<file path="config.mk">
export PLATFORM = ihp-sg13g2
export DESIGN_NAME = alarm_ring_sequencer
export DESIGN_NICKNAME = d
export VERILOG_FILES = /design/src/rtl/alarm_pkg.sv /design/src/rtl/phase_timer.sv /design/src/rtl/alarm_ring_sequencer.sv
export SDC_FILE = /design/constraint.sdc
export NUM_CORES = 1
export LEC_CHECK = 0
export BUFFER_PORTS_ARGS = -buffer_cell sg13g2_buf_2
export CAP_MARGIN = 10
export CORE_UTILIZATION = 47
export DETAILED_ROUTE_END_ITERATION = 8
export GPL_ROUTABILITY_DRIVEN = 0
export PLACE_DENSITY = 0.81
export SLEW_MARGIN = 5
export SYNTH_ARGS = -nofsm -noshare
export SYNTH_HDL_FRONTEND = slang
export SYNTH_SLANG_ARGS = --single-unit
</file>
<file path="constraint.sdc">
create_clock -name i_clk -period 1.5 [get_ports i_clk]
set_clock_uncertainty 0.15 [all_clocks]
set_input_delay 0.225 -clock i_clk [delete_from_list [all_inputs] [get_ports i_clk]]
set_output_delay 0.225 -clock i_clk [all_outputs]
set_load 0.02 [all_outputs]
</file>
<file path="src/rtl/alarm_pkg.sv">
// Shared encodings and widths for the alarm ring sequencer.
package alarm_pkg;

  localparam int BCD_TIME_W = 24;
  localparam int SECS_W     = 9;

  typedef enum logic [1:0] {
    ST_IDLE    = 2'd0,
    ST_RINGING = 2'd1,
    ST_SNOOZE  = 2'd2
  } ring_state_e;

endpackage

</file>
<file path="src/rtl/phase_timer.sv">
// Loadable down counter shared by the RINGING and SNOOZE phases.
// Saturates at zero; done flags the tick that consumes the last second.
module phase_timer
  import alarm_pkg::*;
#(
  parameter int W = SECS_W
) (
  input  logic         i_clk,
  input  logic         i_reset,
  input  logic         i_clr,
  input  logic         i_load,
  input  logic [W-1:0] i_load_val,
  input  logic         i_tick,
  output logic [W-1:0] o_cnt,
  output logic         o_done
);

  logic [W-1:0] r_cnt;

  // Clear beats load beats tick; count holds at zero instead of wrapping.
  always_ff @(posedge i_clk) begin
    if (!i_reset)                   r_cnt <= '0;
    else if (i_clr)                 r_cnt <= '0;
    else if (i_load)                r_cnt <= i_load_val;
    else if (i_tick && r_cnt != '0) r_cnt <= r_cnt - 1'b1;
  end

  assign o_cnt  = r_cnt;
  assign o_done = i_tick & (r_cnt == W'(1));

endmodule

</file>
<file path="src/rtl/alarm_ring_sequencer.sv">
// Alarm ring controller: detects the rising edge of the time match and
// sequences IDLE / RINGING / SNOOZE with snooze limit, stop and timeout.
module alarm_ring_sequencer
  import alarm_pkg::*;
#(
  parameter int RING_SECS   = 60,
  parameter int SNOOZE_SECS = 300,
  parameter int MAX_SNOOZE  = 3
) (
  input  logic                  i_clk,
  input  logic                  i_reset,
  input  logic                  i_sec_tick,
  input  logic [BCD_TIME_W-1:0] i_cur_time,
  input  logic [BCD_TIME_W-1:0] i_alm_time,
  input  logic                  i_alarm_on,
  input  logic                  i_snooze_key,
  input  logic                  i_stop_key,
  output logic                  o_play_sound,
  output logic [1:0]            o_ring_state,
  output logic [1:0]            o_snooze_cnt,
  output logic [SECS_W-1:0]     o_secs_left
);

  localparam logic [SECS_W-1:0] LP_RING   = SECS_W'(RING_SECS);
  localparam logic [SECS_W-1:0] LP_SNOOZE = SECS_W'(SNOOZE_SECS);
  localparam logic [1:0]        LP_MAX    = 2'(MAX_SNOOZE);

  ring_state_e        r_state;
  logic [1:0]         r_snooze_cnt;
  logic               r_match_q;
  logic               r_play;

  ring_state_e        w_nxt_state;
  logic [1:0]         w_nxt_snz;
  logic               w_clr;
  logic               w_load;
  logic [SECS_W-1:0]  w_load_val;
  logic               w_tick;
  logic               w_done;
  logic [SECS_W-1:0]  w_secs;
  logic               w_match;
  logic               w_trigger;
  logic               w_snz_ok;

  assign w_match   = (i_cur_time == i_alm_time);
  // One event per matching second; match_q resets high so power-up 00:00:00 is silent.
  assign w_trigger = w_match & ~r_match_q;
  assign w_snz_ok  = i_snooze_key & (r_snooze_cnt < LP_MAX);

  // A second only counts when no key transition claims this cycle.
  assign w_tick = i_sec_tick & i_alarm_on & ~i_stop_key &
                  (((r_state == ST_RINGING) & ~w_snz_ok) | (r_state == ST_SNOOZE));

  phase_timer #(.W(SECS_W)) u_timer (
    .i_clk      (i_clk),
    .i_reset    (i_reset),
    .i_clr      (w_clr),
    .i_load     (w_load),
    .i_load_val (w_load_val),
    .i_tick     (w_tick),
    .o_cnt      (w_secs),
    .o_done     (w_done)
  );

  // Next-state and timer control, priority: enable, stop, snooze, trigger, tick.
  always_comb begin
    w_nxt_state = r_state;
    w_nxt_snz   = r_snooze_cnt;
    w_clr       = 1'b0;
    w_load      = 1'b0;
    w_load_val  = LP_RING;
    if (!i_alarm_on) begin
      w_nxt_state = ST_IDLE;
      w_nxt_snz   = 2'd0;
      w_clr       = 1'b1;
    end else begin
      case (r_state)
        ST_IDLE: begin
          if (w_trigger) begin
            w_nxt_state = ST_RINGING;
            w_load      = 1'b1;
          end
        end
        ST_RINGING: begin
          if (i_stop_key) begin
            w_nxt_state = ST_IDLE;
            w_nxt_snz   = 2'd0;
            w_clr       = 1'b1;
          end else if (w_snz_ok) begin
            w_nxt_state = ST_SNOOZE;
            w_nxt_snz   = r_snooze_cnt + 2'd1;
            w_load      = 1'b1;
            w_load_val  = LP_SNOOZE;
          end else if (w_done) begin
            // Ring timeout: the tick itself drains the timer to zero.
            w_nxt_state = ST_IDLE;
            w_nxt_snz   = 2'd0;
          end
        end
        ST_SNOOZE: begin
          if (i_stop_key) begin
            w_nxt_state = ST_IDLE;
            w_nxt_snz   = 2'd0;
            w_clr       = 1'b1;
          end else if (w_done) begin
            w_nxt_state = ST_RINGING;
            w_load      = 1'b1;
          end
        end
        default: begin
          w_nxt_state = ST_IDLE;
          w_nxt_snz   = 2'd0;
          w_clr       = 1'b1;
        end
      endcase
    end
  end

  // State, snooze count, match history and the registered sound enable.
  always_ff @(posedge i_clk) begin
    if (!i_reset) begin
      r_state      <= ST_IDLE;
      r_snooze_cnt <= 2'd0;
      r_match_q    <= 1'b1;
      r_play       <= 1'b0;
    end else begin
      r_state      <= w_nxt_state;
      r_snooze_cnt <= w_nxt_snz;
      r_match_q    <= w_match;
      r_play       <= (w_nxt_state == ST_RINGING);
    end
  end

  assign o_play_sound = r_play;
  assign o_ring_state = r_state;
  assign o_snooze_cnt = r_snooze_cnt;
  assign o_secs_left  = w_secs;

endmodule

</file>
== Word level (Yosys, flattened, before mapping) ==
Cells that the tools add are included.

* Input port bits: 54
* Register bits after elaboration: 15

* Equality and inequality tests: 7
* $lt $le $gt $ge: 1
* Add/subtract/negate cells: 2
* Bitwise gates (word level): 13
* Reductions and logical operators: 8
* Multiplexer cells: 29

{| class="wikitable"
|+ Operators by type and width
! operator !! count
|-
| 9-bit two-way mux || 6
|-
| 24-bit equality test || 1
|-
| 2-bit two-way mux || 11
|-
| 2-bit one-hot mux with 3 select lines || 2
|-
| 9-bit by 1-bit equality test with 1-bit output (second input constant) || 1
|-
| 9-bit nonzero test || 1
|-
| 9-bit by 1-bit subtractor with 9-bit output (second input constant) || 1
|-
| 1-bit two-way mux || 8
|-
| 1-bit bitwise AND || 7
|-
| 1-bit inverter || 5
|-
| 2-bit by 1-bit equality test with 1-bit output (second input constant) || 2
|-
| 4-bit by 3-bit inequality test with 1-bit output (second input constant) || 1
|-
| 2-bit OR reduction || 2
|-
| 1-bit one-hot mux with 3 select lines || 1
|-
| 3-bit AND reduction || 1
|-
| 2-bit by 1-bit adder with 2-bit output (second input constant) || 1
|-
| 2-bit equality test (second input constant) || 1
|-
| 2-bit zero test || 1
|-
| 2-bit less-than comparator (second input constant) || 1
|-
| 2-bit inequality test (second input constant) || 1
|-
| 1-bit one-hot mux with 2 select lines || 1
|-
| 2-bit AND reduction || 1
|-
| 2-bit nonzero test || 1
|-
| 1-bit logical AND || 1
|-
| 1-bit OR || 1
|}

== Logic depth before layout (Yosys ltp) ==
Gate-level depths: netlist (run 1).

* Word-level depth: 13
* Mapped depth: 6
* Mapped depth without buffers: 5

== Modules after synthesis ==
From an unflattened synthesis (run 1), not the netlist that was laid out.

* Cells, all modules: 152
* Area, all modules: 2101.0 µm²

{| class="wikitable"
|+ Modules (own cells, without submodules)
! module !! times used !! area each (µm²) !! cells each
|-
| phase_timer || 1 || 1068.6 || 74
|-
| alarm_ring_sequencer || 1 || 1032.4 || 78
|}

== Worst setup path after synthesis (run 1) ==
No wires, ideal clock.

* Path kind: register to register
* From: register u_timer.r_cnt[4] (netlist: u_timer.o_cnt[4])
* To: register r_snooze_cnt[1] (netlist: o_snooze_cnt[1])
* Cell stages (with the launch flop): 6
* Clock period less this slack: 1232 ps
* Data arrival time: 963 ps
* Path slack: 268 ps
* Path through: dfrbpq_1 > or4_1 > nor4_2 > or4_2 > a21oi_1 > nor2b_1

* Word-level cells in the longest chain between the ends: 4

{| class="wikitable"
|+ Ends and longest elaborated chain
! element !! line !! text
|-
| from (decl) || phase_timer.sv:18 || <nowiki>logic [W-1:0] r_cnt;</nowiki>
|-
| from (signal assigned) || phase_timer.sv:24 || <nowiki>else if (i_load) r_cnt <= i_load_val;</nowiki>
|-
| from (signal assigned) || phase_timer.sv:25 || <nowiki>else if (i_tick && r_cnt != '0) r_cnt <= r_cnt - 1'b1;</nowiki>
|-
| 9-bit by 1-bit equality test with 1-bit output || phase_timer.sv:29 || <nowiki>assign o_done = i_tick & (r_cnt == W'(1));</nowiki>
|-
| 1-bit bitwise AND || phase_timer.sv:29 ||
|-
| 4-bit by 3-bit inequality test with 1-bit output (no source line) || n/a ||
|-
| 3-bit AND reduction (no source line) || n/a ||
|-
| to (signal assigned) || alarm_ring_sequencer.sv:128 || <nowiki>r_snooze_cnt <= w_nxt_snz;</nowiki>
|-
| to (decl) || alarm_ring_sequencer.sv:29 || <nowiki>logic [1:0] r_snooze_cnt;</nowiki>
|}

Every way passes these cells.
A chain may end at the register's enable or synchronous reset.

== Final worst setup path (run 1) ==
* From: register u_timer.r_cnt[0] (netlist: u_timer.o_cnt[0])
* To: register u_timer.r_cnt[6] (netlist: u_timer.o_cnt[6])

* Word-level cells in the longest chain between the ends: 7

{| class="wikitable"
|+ Ends and longest elaborated chain
! element !! line !! text
|-
| 9-bit by 1-bit equality test with 1-bit output || phase_timer.sv:29 ||
|-
| 1-bit bitwise AND || phase_timer.sv:29 ||
|-
| 1-bit two-way mux || alarm_ring_sequencer.sv:105 || <nowiki>end else if (w_done) begin</nowiki>
|-
| 1-bit two-way mux || alarm_ring_sequencer.sv:101 || <nowiki>if (i_stop_key) begin</nowiki>
|-
| 1-bit one-hot mux with 3 select lines || alarm_ring_sequencer.sv:77 || <nowiki>case (r_state)</nowiki>
|-
| 1-bit two-way mux || alarm_ring_sequencer.sv:72 || <nowiki>if (!i_alarm_on) begin</nowiki>
|-
| 9-bit two-way mux / 2-bit nonzero test (equally long branches) || n/a ||
|}

Parallel ways exist; a longest one is shown, timed or not. The select of a mux whose other input is x is not followed.

==> metrics.md, run 1 <==
| Metric | Value |
|---|---|
| Slew headroom | `0.902` |
| Most common cell in the netlist | `xnor2_1` |
| Die X | `102 um` |
| Tap Count | `0` |
| Fmax | `approximately 0.75 GHz` |
| Synthesized instance count | `approximately 140` |
| Arrival time worst endpoint | `about 1.2 ns` |
| CTS root buf | `buf_2` |
| Main flop type after synthesis | `dfrbpq_1` |
| Area Overhead vs Synth | `36.0%` |
| Status | `finished clean` |
| Sum Neg Setup Slack | `0 ns` |
| Max Cap Viol | `0` |
| R2R setup slack | `about 0.17 ns` |
| Critical Path RT | `about 1.4 ns` |
| Core ar. | `around 4300 um2` |
| Syn_area_per_cell | `between 10 and 15 um2` |
| Slew Limit Fails | `0` |
| Metal3 usage | `0.126` |
| GRT Total Usage | `0.0733` |
| Drt drc | `0` |
| Unrepaired setup endpoints after global routing | `false` |
| Via density | `about 5.8` |
| Mapped Area | `~2100 um2` |
| Final min period | `between 1 and 1.5 ns` |
| Wire length per cell | `approximately 24 um` |
| Largest net degree at the start of global routing | `9` |
| Clk Latency, worst-skew pair | `between 0.15 and 0.2 ns` |
| Clock-pin slew on the worst setup and hold paths | `approximately 0.080 ns` |
| Chip height | `between 100 and 150 um` |
| Port Buffers | `67` |
| Seq pwr share | `0.691` |
| Post-cts hold buffer count | `0` |
| Post-CTS Resized | `0` |
| Final period util | `0.884` |
| WS Path Type | `reg2reg` |
| Synth top area share | `0.330` |
| Critical path launch point type | `register` |
| Hold Path Class | `in2reg` |
| CTS tree | `built` |
| Post-synth top area cell | `dfrbpq_1` |
| Crit-path max FO | `7` |
| Peak supply drop | `1.54 mV` |
| Initial DRC Count | `161` |
| Fin area | `2830 um2` |
| Metal2 Track Usage GR | `0.172` |
| # IOs | `68` |
| Total CTS buffers | `3` |
| Initial core utilization | `0.489` |
| Combinational share of power | `0.151` |
| FP Rows | `17` |
| Routed Antenna Nets | `0` |
| Final design utilization | `0.665` |
| Psw | `0.120 mW` |
| Diodes inserted | `0` |
| Sequential area share after synthesis | `0.330` |
| DRT Pass-1 Iters | `4` |
| Final hold slack | `between 0.03 and 0.04 ns` |
| Non-Filler Instances | `roughly 230` |
| Metal4 Use GR | `0.00188` |
| Int Pwr | `approximately 0.60 mW` |
| Htree depth | `1` |
| Vias in the first global route | `about 1.4k` |
| Clock network power share | `0.157` |
| Total grt overflow | `0` |
| Pleak | `a little over 100 nW` |
| Top cells by area, synth | `dfrbpq_1 33%, xnor2_1 17%, nand4_1 4.7%` |
| Number of distinct library cells after synthesis | `32` |
| Placed cells | `224` |
| Share of layout cells above drive strength 1 | `0.335` |
| Switching fraction of total power | `0.166` |
| Via count | `roughly 1.3k` |
| Filler cells | `233` |
| Slew @ Worst Pin | `0.246 ns` |
| Placed cell area | `roughly 2800 um2` |
| CTS Sinks | `14` |
| Post-detail-place hpwl | `between 4000 and 5000 um` |
| Most frequent cells after synthesis | `25 x xnor2_1, 14 x dfrbpq_1, 10 x a21oi_1, 9 x nand4_1` |
| Final setup fails | `0` |
| Syn. warnings | `1` |
| Clk buf depth | `2` |
| Final net count | `283` |
| Most used routing layer | `Metal2` |
| Final WL | `between 5000 and 6000 um` |
| Max-fanout violation count | `0` |
| Initial antenna violation count | `0` |
| Worst setup EP type | `register` |
| Setup bufs post-CTS | `0` |
| First-pass GRT wire length | `8580 um` |
| Full die area | `just over 10000 um2` |
| FF+latch count, synth | `14` |
| PwrDens | `~250 nW/um2` |
| Fin. Hold Viols | `0` |
routing by layer:
metal | routed length, um | part of all wire
Metal2 | 2500 | 0.46
Metal4 | 185 | 0.034
Metal5 | 0 | 0
Metal3 | 2710 | 0.50
path summary, 6_finish.rpt:
| path | start | to | cells past startpoint |
|---|---|---|---|
| setup / recovery | u_timer.o_cnt[0]$_SDFFE_PP0P_ | u_timer.o_cnt[6]$_SDFFE_PP0P_ | 5 |
| hold / removal | i_reset | r_match_q$_SDFF_PN1_ | 2 |
| setup reg to reg | u_timer.o_cnt[0]$_SDFFE_PP0P_ | u_timer.o_cnt[6]$_SDFFE_PP0P_ | 5 |
| hold reg to reg | o_snooze_cnt[1]$_SDFFE_PN0P_ | o_snooze_cnt[1]$_SDFFE_PN0P_ | 2 |
flip-flops by register name, summed over array words and instances, names as in the netlist:
name	flops
o_play_sound	1
o_ring_state	1
o_snooze_cnt	2
r_match_q	1
u_timer.o_cnt	9
critical path, stage by stage, from the launching register on:
cell,delay [ns]
dfrbpq_1,0.25
nor4_1,0.18
nor2b_2,0.20
nand4_1,0.16
xor2_1,0.12
nor4_1,0.12
cell families (layout without fill, tap and decap cells):
| family | after synthesis | count (layout) | synth area share |
|---|---|---|---|
| AOI/OAI and AO/OA | 23 | 23 | 0.114 |
| xor gates and xnor gates | 28 | 28 | 0.195 |
| buffers and inverters | 8 | 81 | 0.0235 |
| DFF | 14 | 14 | 0.330 |
| muxes | 2 | 2 | 0.0174 |
| other | 1 | 14 | 0.00349 |
| and+or+nand+nor | 65 | 65 | 0.316 |
area by class of cell:
type                       instances  area, um2  area share
clock buffer                       3       27.2     0.00962
inverter                           6       32.7      0.0115
sequential                        14        686       0.242
multi-input combinational        118       1340       0.473
tie                               14        102      0.0359
timing repair buffer              72        644       0.228
through the flow:
| step | setup WS, ns | power (mW) |
|---|---|---|
| after floorplan | 0.268 | 0.557 |
| after global placement | 0.110 | 0.613 |
| after detailed placement | 0.0882 | 0.618 |
| after CTS | 0.141 | 0.724 |
| after global routing | 0.0545 | 0.747 |
| final | 0.173 | 0.722 |
cells in the final DEF (no fill, tap or decap), types with 2 or more instances in the layout:
master    netlist  layout
nand3_1         5       5
nand2b_1        2       2
mux2_1          2       2
o21ai_1         7       7
or4_1           2       2
nor3_1          8       8
inv_1           6       6
nand4_1         9       9
dfrbpq_1       14      14
xor2_1          3       3
and2_1          5       5
a21oi_1        10      10
nor2b_1         2       2
a21o_1          2       2
buf_2           1      70
nand2_1         8       8
a221oi_1        3       3
nand3b_1        2       2
tiehi           1      14
xnor2_1        25      25
nor4_1          6       6
nor2_1          7       7
nor4_2          2       2
buf_1           1       5
power by group through the flow:
stage               registers [mW]  logic (mW)  clock network, mW
floorplan                    0.510      0.0466                  0
global placement             0.510       0.102                  0
detailed placement           0.510       0.108                  0
CTS                          0.498       0.108              0.117
global route                 0.497       0.118              0.132
finish                       0.499       0.109              0.113
(Power assumes the default switching activity.)
==> inputs of run 2 (changes only) <==
PLACE_DENSITY = 0.9   (was 0.81)
==> run 2 against run 1 <==
Against the previous run:
- combinational power is essentially flat
- setup slack gained 0.022 ns
- sequential cell count stayed put
- critical path type unchanged
- critical endpoint is now o_snooze_cnt[1]$_SDFFE_PN0P_
- largest cell class unchanged
==> metrics.md, run 2 (same netlist as run 1, synthesis figures left out) <==
| Metric | Value |
|---|---|
| Status | `finished clean` |
| Worst reg2reg endpoint | `o_snooze_cnt[1]$_SDFFE_PN0P_` |
| Metal2 WL | `between 2000 and 3000 um` |
| CTS root buf | `buf_2` |
| Fin area | `~2800 um2` |
| Wire length per cell | `roughly 23 um` |
| R2R setup slack | `~0.2 ns` |
| Max Cap Viol | `0` |
| Fmax | `about 0.77 GHz` |
| Most frequent cells in the layout | `70 x buf_2, 25 x xnor2_1, 14 x dfrbpq_1, 14 x tiehi, 10 x a21oi_1` |
| Placed cell area | `around 2800 um2` |
| Peak supply drop | `about 5.1 mV` |
| DRT Pass-1 Iters | `4` |
| Vias in the first global route | `approximately 1.3k` |
| Slew @ Worst Pin | `between 0.2 and 0.3 ns` |
| Worst reg2reg startpoint | `u_timer.o_cnt[4]$_SDFFE_PP0P_` |
| FP Rows | `17` |
| Largest net degree at the start of global routing | `9` |
| Routed Antenna Nets | `0` |
| Final setup fails | `0` |
| Final Power | `between 0.7 and 0.8 mW` |
| Via density | `about 5.4` |
| Total CTS buffers | `3` |
| Post-cts hold buffer count | `0` |
| Via count | `roughly 1.2k` |
| Clk buf depth | `2` |
| Critical-path cell list | `or4_1 -> nor4_2 -> or4_2 -> a21oi_1 -> nor2b_1` |
| Max incr delay on CP | `around 0.28 ns` |
| Initial core utilization | `0.489` |
| Arrival time worst endpoint | `~1.2 ns` |
| Htree depth | `1` |
| Final WL | `between 5000 and 6000 um` |
| Unrepaired setup endpoints after global routing | `false` |
| Post-detail-place hpwl | `4440 um` |
| WS Path Type | `reg2reg` |
| Sum Neg Setup Slack | `0 ns` |
| Worst setup EP type | `register` |
| FF-to-FF path depth | `5` |
| Final min period | `between 1 and 1.5 ns` |
| Final net count | `281` |
| Max reg flops | `9` |
| Fin. Hold Viols | `0` |
| Tap Count | `0` |
| Crit path max-delay cell type | `or4_1` |
| Total grt overflow | `0` |
| Setup bufs post-CTS | `0` |
| Total Metal4 wirelength after detailed routing | `around 140 um` |
| Max-fanout violation count | `0` |
| Core ar. | `about 4300 um2` |
| PwrDens | `256 nW/um2` |
| Non-Filler Instances | `225` |
| Metal3 wire len | `2410 um` |
| Die X | `about 100 um` |
| Worst Min Path Start | `i_reset` |
| Placed cells | `222` |
| Slew headroom | `0.889` |
| Hold Path Stages | `2` |
| Diodes inserted | `0` |
| Critical Path RT | `1.42 ns` |
| Chip height | `102 um` |
| GRT Total Usage | `0.0727` |
| Slew Limit Fails | `0` |
| Crit-path max FO | `6` |
| Hold Crit Endpoint | `r_match_q$_SDFF_PN1_` |
| Final period util | `0.870` |
| CTS Sinks | `14` |
| Share of layout cells above drive strength 1 | `0.338` |
| Most common cell after layout, fill and taps aside | `buf_2` |
| Initial antenna violation count | `0` |
| First-pass GRT wire length | `between 8000 and 9000 um` |
| Post-CTS Resized | `0` |
| Initial DRC Count | `64` |
| Area Overhead vs Synth | `35.3%` |
| Port Buffers | `between 60 and 70` |
| Full die area | `10300 um2` |
| Clk Latency, worst-skew pair | `around 0.18 ns` |
| Hold Path Class | `in2reg` |
| # IOs | `roughly 70` |
| CTS tree | `built` |
| Drt drc | `0` |
| Clock-pin slew on the worst setup and hold paths | `about 0.080 ns` |
| Critical path launch point type | `register` |
| Pleak | `between 100 and 150 nW` |
run 2: per-layer routing:
layer / part of all wire / vias up / GRT usage
Metal5: 0 / - / 0
Metal3: 0.47 / 32 / 0.117
Metal1: - / 674 / -
Metal4: 0.027 / 0 / 0
Metal2: 0.50 / 515 / 0.182
run 2: worst max-delay path by stage:
stage,from,endpoint,slack (ns),cells past startpoint
3_5_place_dp,i_cur_time[10],u_timer.o_cnt[3]$_SDFFE_PP0P_,0.08,6
5_1_grt,o_ring_state[1]$_SDFF_PN0_,u_timer.o_cnt[3]$_SDFFE_PP0P_,0.06,5
3_3_place_gp,i_cur_time[6],u_timer.o_cnt[3]$_SDFFE_PP0P_,0.1,6
2_1_floorplan,u_timer.o_cnt[4]$_SDFFE_PP0P_,o_snooze_cnt[1]$_SDFFE_PN0P_,0.27,5
6_report,u_timer.o_cnt[4]$_SDFFE_PP0P_,o_snooze_cnt[1]$_SDFFE_PN0P_,0.20,5
4_1_cts,u_timer.o_cnt[0]$_SDFFE_PP0P_,u_timer.o_cnt[7]$_SDFFE_PP0P_,0.20,5
run 2: per-stage QoR:
step | setup slack [ns] | utilization | hold slack (ns)
2_1_floorplan | 0.268 | - | 0.139
3_3_place_gp | 0.0994 | 0.655 | 0.143
3_5_place_dp | 0.0780 | 0.655 | 0.141
4_1_cts | 0.199 | 0.662 | 0.00878
5_1_grt | 0.0648 | 0.662 | 0.00943
6_report | 0.195 | 0.662 | 0.0288
run 2: critical path: cells and delay by family, from the launching register on:
kind,cells,cell delay [ns]
AND/OR/NAND/NOR,4,0.75
AO/OA/AOI/OAI,1,0.06
flip-flops,1,0.23
run 2: final cells by class:
type / count / area [um2]
Sequential cell: 14 / 686
Multi-Input combinational cell: 118 / 1340
Timing Repair Buffer: 70 / 630
Fill cell: 232 / 1440
Inverter: 6 / 32.7
Clock buffer: 3 / 27.2
Tie cell: 14 / 102
run 2: power by group:
group | total (mW) | internal [mW] | switching, mW
clock | 0.114 | 0.0404 | 0.0737
sequential | 0.499 | 0.499 | 0.000197
combinational | 0.107 | 0.0621 | 0.0451
total | 0.721 | 0.601 | 0.119
==> inputs of run 3 (changes only) <==
CORE_UTILIZATION = 51   (was 47)
PLACE_DENSITY = 0.95   (was 0.9)
clock period = 1.7 ns   (was 1.5 ns; I/O delays follow)
==> run 3 against run 2 <==
Against the previous run:
- core utilization up 7.0 points
- global-route usage increased by 0.71 points
- wire length grew 5.6%
- final cell count fell by 0.89%
- first-iteration DRC count shrank 16%
- sequential share of layout area up 0.13 points
==> metrics.md, run 3 (same netlist as run 1, synthesis figures left out) <==
| Metric | Value |
|---|---|
| Area Overhead vs Synth | `34.6%` |
| Final net count | `roughly 280` |
| Critical Path RT | `between 1.5 and 2 ns` |
| Routed Antenna Nets | `0` |
| Post-CTS Resized | `0` |
| Filler cells | `between 150 and 200` |
| Final period util | `0.816` |
| Port Buffers | `67` |
| Drt drc | `0` |
| Unrepaired setup endpoints after global routing | `false` |
| Initial core utilization | `0.543` |
| Critical path launch point type | `register` |
| CP dominant cell by count | `nor4_1` |
| Total grt overflow | `0` |
| Diodes inserted | `0` |
| Tap Count | `0` |
| Pleak | `between 70 and 80 nW` |
| Total CTS buffers | `3` |
| Non-Filler Instances | `approximately 220` |
| Clk Latency, worst-skew pair | `approximately 0.18 ns` |
| Slew Limit Fails | `0` |
| CTS tree | `built` |
| Full die area | `9780 um2` |
| Initial DRC Count | `54` |
| Largest delay share family, worst path | `simple AND/OR/NAND/NOR gates` |
| Htree depth | `1` |
| Initial antenna violation count | `0` |
| Crit path max-delay cell type | `dfrbpq_1` |
| Post-detail-place hpwl | `roughly 4600 um` |
| Via density | `between 5 and 6` |
| Status | `finished clean` |
| Post-cts hold buffer count | `0` |
| Final hold slack | `0.0673 ns` |
| Crit-path max FO | `7` |
| Placed cells | `between 200 and 250` |
| Max incr delay on CP | `roughly 0.26 ns` |
| Clock-pin slew on the worst setup and hold paths | `0.08 ns` |
| Most common cell after layout, fill and taps aside | `buf_2` |
| WS Path Type | `reg2reg` |
| Arrival time worst endpoint | `between 1 and 1.5 ns` |
| CTS root buf | `buf_2` |
| CTS Sinks | `14` |
| Setup bufs post-CTS | `0` |
| Hold Path Class | `in2reg` |
| Peak supply drop | `2.44 mV` |
| Via count | `1236` |
| Slew headroom | `0.877` |
| Clk buf depth | `2` |
| First-pass GRT wire length | `~8400 um` |
| Vias in the first global route | `~1.3k` |
| Max reg flops | `9` |
| PwrDens | `approximately 230 nW/um2` |
| Largest net degree at the start of global routing | `9` |
| Final design utilization | `0.731` |
| Final setup fails | `0` |
| Chip height | `between 90 and 100 um` |
| Wire length per cell | `~24 um` |
| Fin. Hold Viols | `0` |
| Core ar. | `3830 um2` |
| Share of layout cells above drive strength 1 | `0.341` |
| Sum Neg Setup Slack | `0 ns` |
| Final min period | `roughly 1.4 ns` |
| Worst path bufs/invs | `0` |
| Most frequent cells in the layout | `70 x buf_2, 25 x xnor2_1, 14 x dfrbpq_1, 14 x tiehi, 10 x a21oi_1` |
| Final WL | `about 5400 um` |
| Max Cap Viol | `0` |
| # IOs | `68` |
| Worst setup EP type | `register` |
| GRT Total Usage | `0.0798` |
| Fmax | `between 0.7 and 0.8 GHz` |
| Die X | `about 99 um` |
| Slew @ Worst Pin | `approximately 0.3 ns` |
| Critical-path cell list | `nor4_1 -> nor2b_2 -> nand4_1 -> xor2_1 -> nor4_1` |
| DRT Pass-1 Iters | `4` |
| Max-fanout violation count | `0` |
| FP Rows | `16` |
==> run 3: cell count changes in the layout (fill, tap and decap cells not counted) <==
cell,change
buf_1,-2
==> run 3: stage by stage <==
stage	cell area (um2)	setup WS, ns	power, mW
6_report	2800	0.313	0.637
5_1_grt	2800	0.218	0.657
4_1_cts	2800	0.332	0.638
3_5_place_dp	2770	0.196	0.544
3_3_place_gp	2770	0.286	0.541
2_1_floorplan	2180	0.468	0.491
==> run 3: where the power goes <==
| group | total [mW] | switching (mW) | internal, mW |
|---|---|---|---|
| registers | 0.441 | 0.000310 | 0.440 |
| clock network | 0.101 | 0.0650 | 0.0356 |
| logic | 0.0963 | 0.0416 | 0.0546 |
| total | 0.637 | 0.107 | 0.530 |
==> run 3: final timing paths <==
kind,from,end,slack (ns),depth (start not counted)
setup / recovery,u_timer.o_cnt[0]$_SDFFE_PP0P_,u_timer.o_cnt[6]$_SDFFE_PP0P_,0.31,5
hold / removal,i_reset,r_match_q$_SDFF_PN1_,0.07,2
setup reg to reg,u_timer.o_cnt[0]$_SDFFE_PP0P_,u_timer.o_cnt[6]$_SDFFE_PP0P_,0.31,5
hold reg to reg,o_snooze_cnt[1]$_SDFFE_PN0P_,o_snooze_cnt[1]$_SDFFE_PN0P_,0.16,2
==> run 3: area by class of cell <==
cell class                      count  area (um2)  area share
Multi-Input combinational cell    118        1340       0.478
Clock buffer                        3        27.2     0.00972
Inverter                            6        32.7      0.0117
Tie cell                           14         102      0.0363
Sequential cell                    14         686       0.245
Timing Repair Buffer               68         615       0.220
==> run 3: per-layer routing <==
metal | track usage | vias up | wire [um]
Metal1 | - | 671 | -
Metal2 | 0.187 | 545 | 2570
Metal3 | 0.138 | 20 | 2680
Metal4 | 0.000513 | 0 | 121
Metal5 | 0 | - | 0
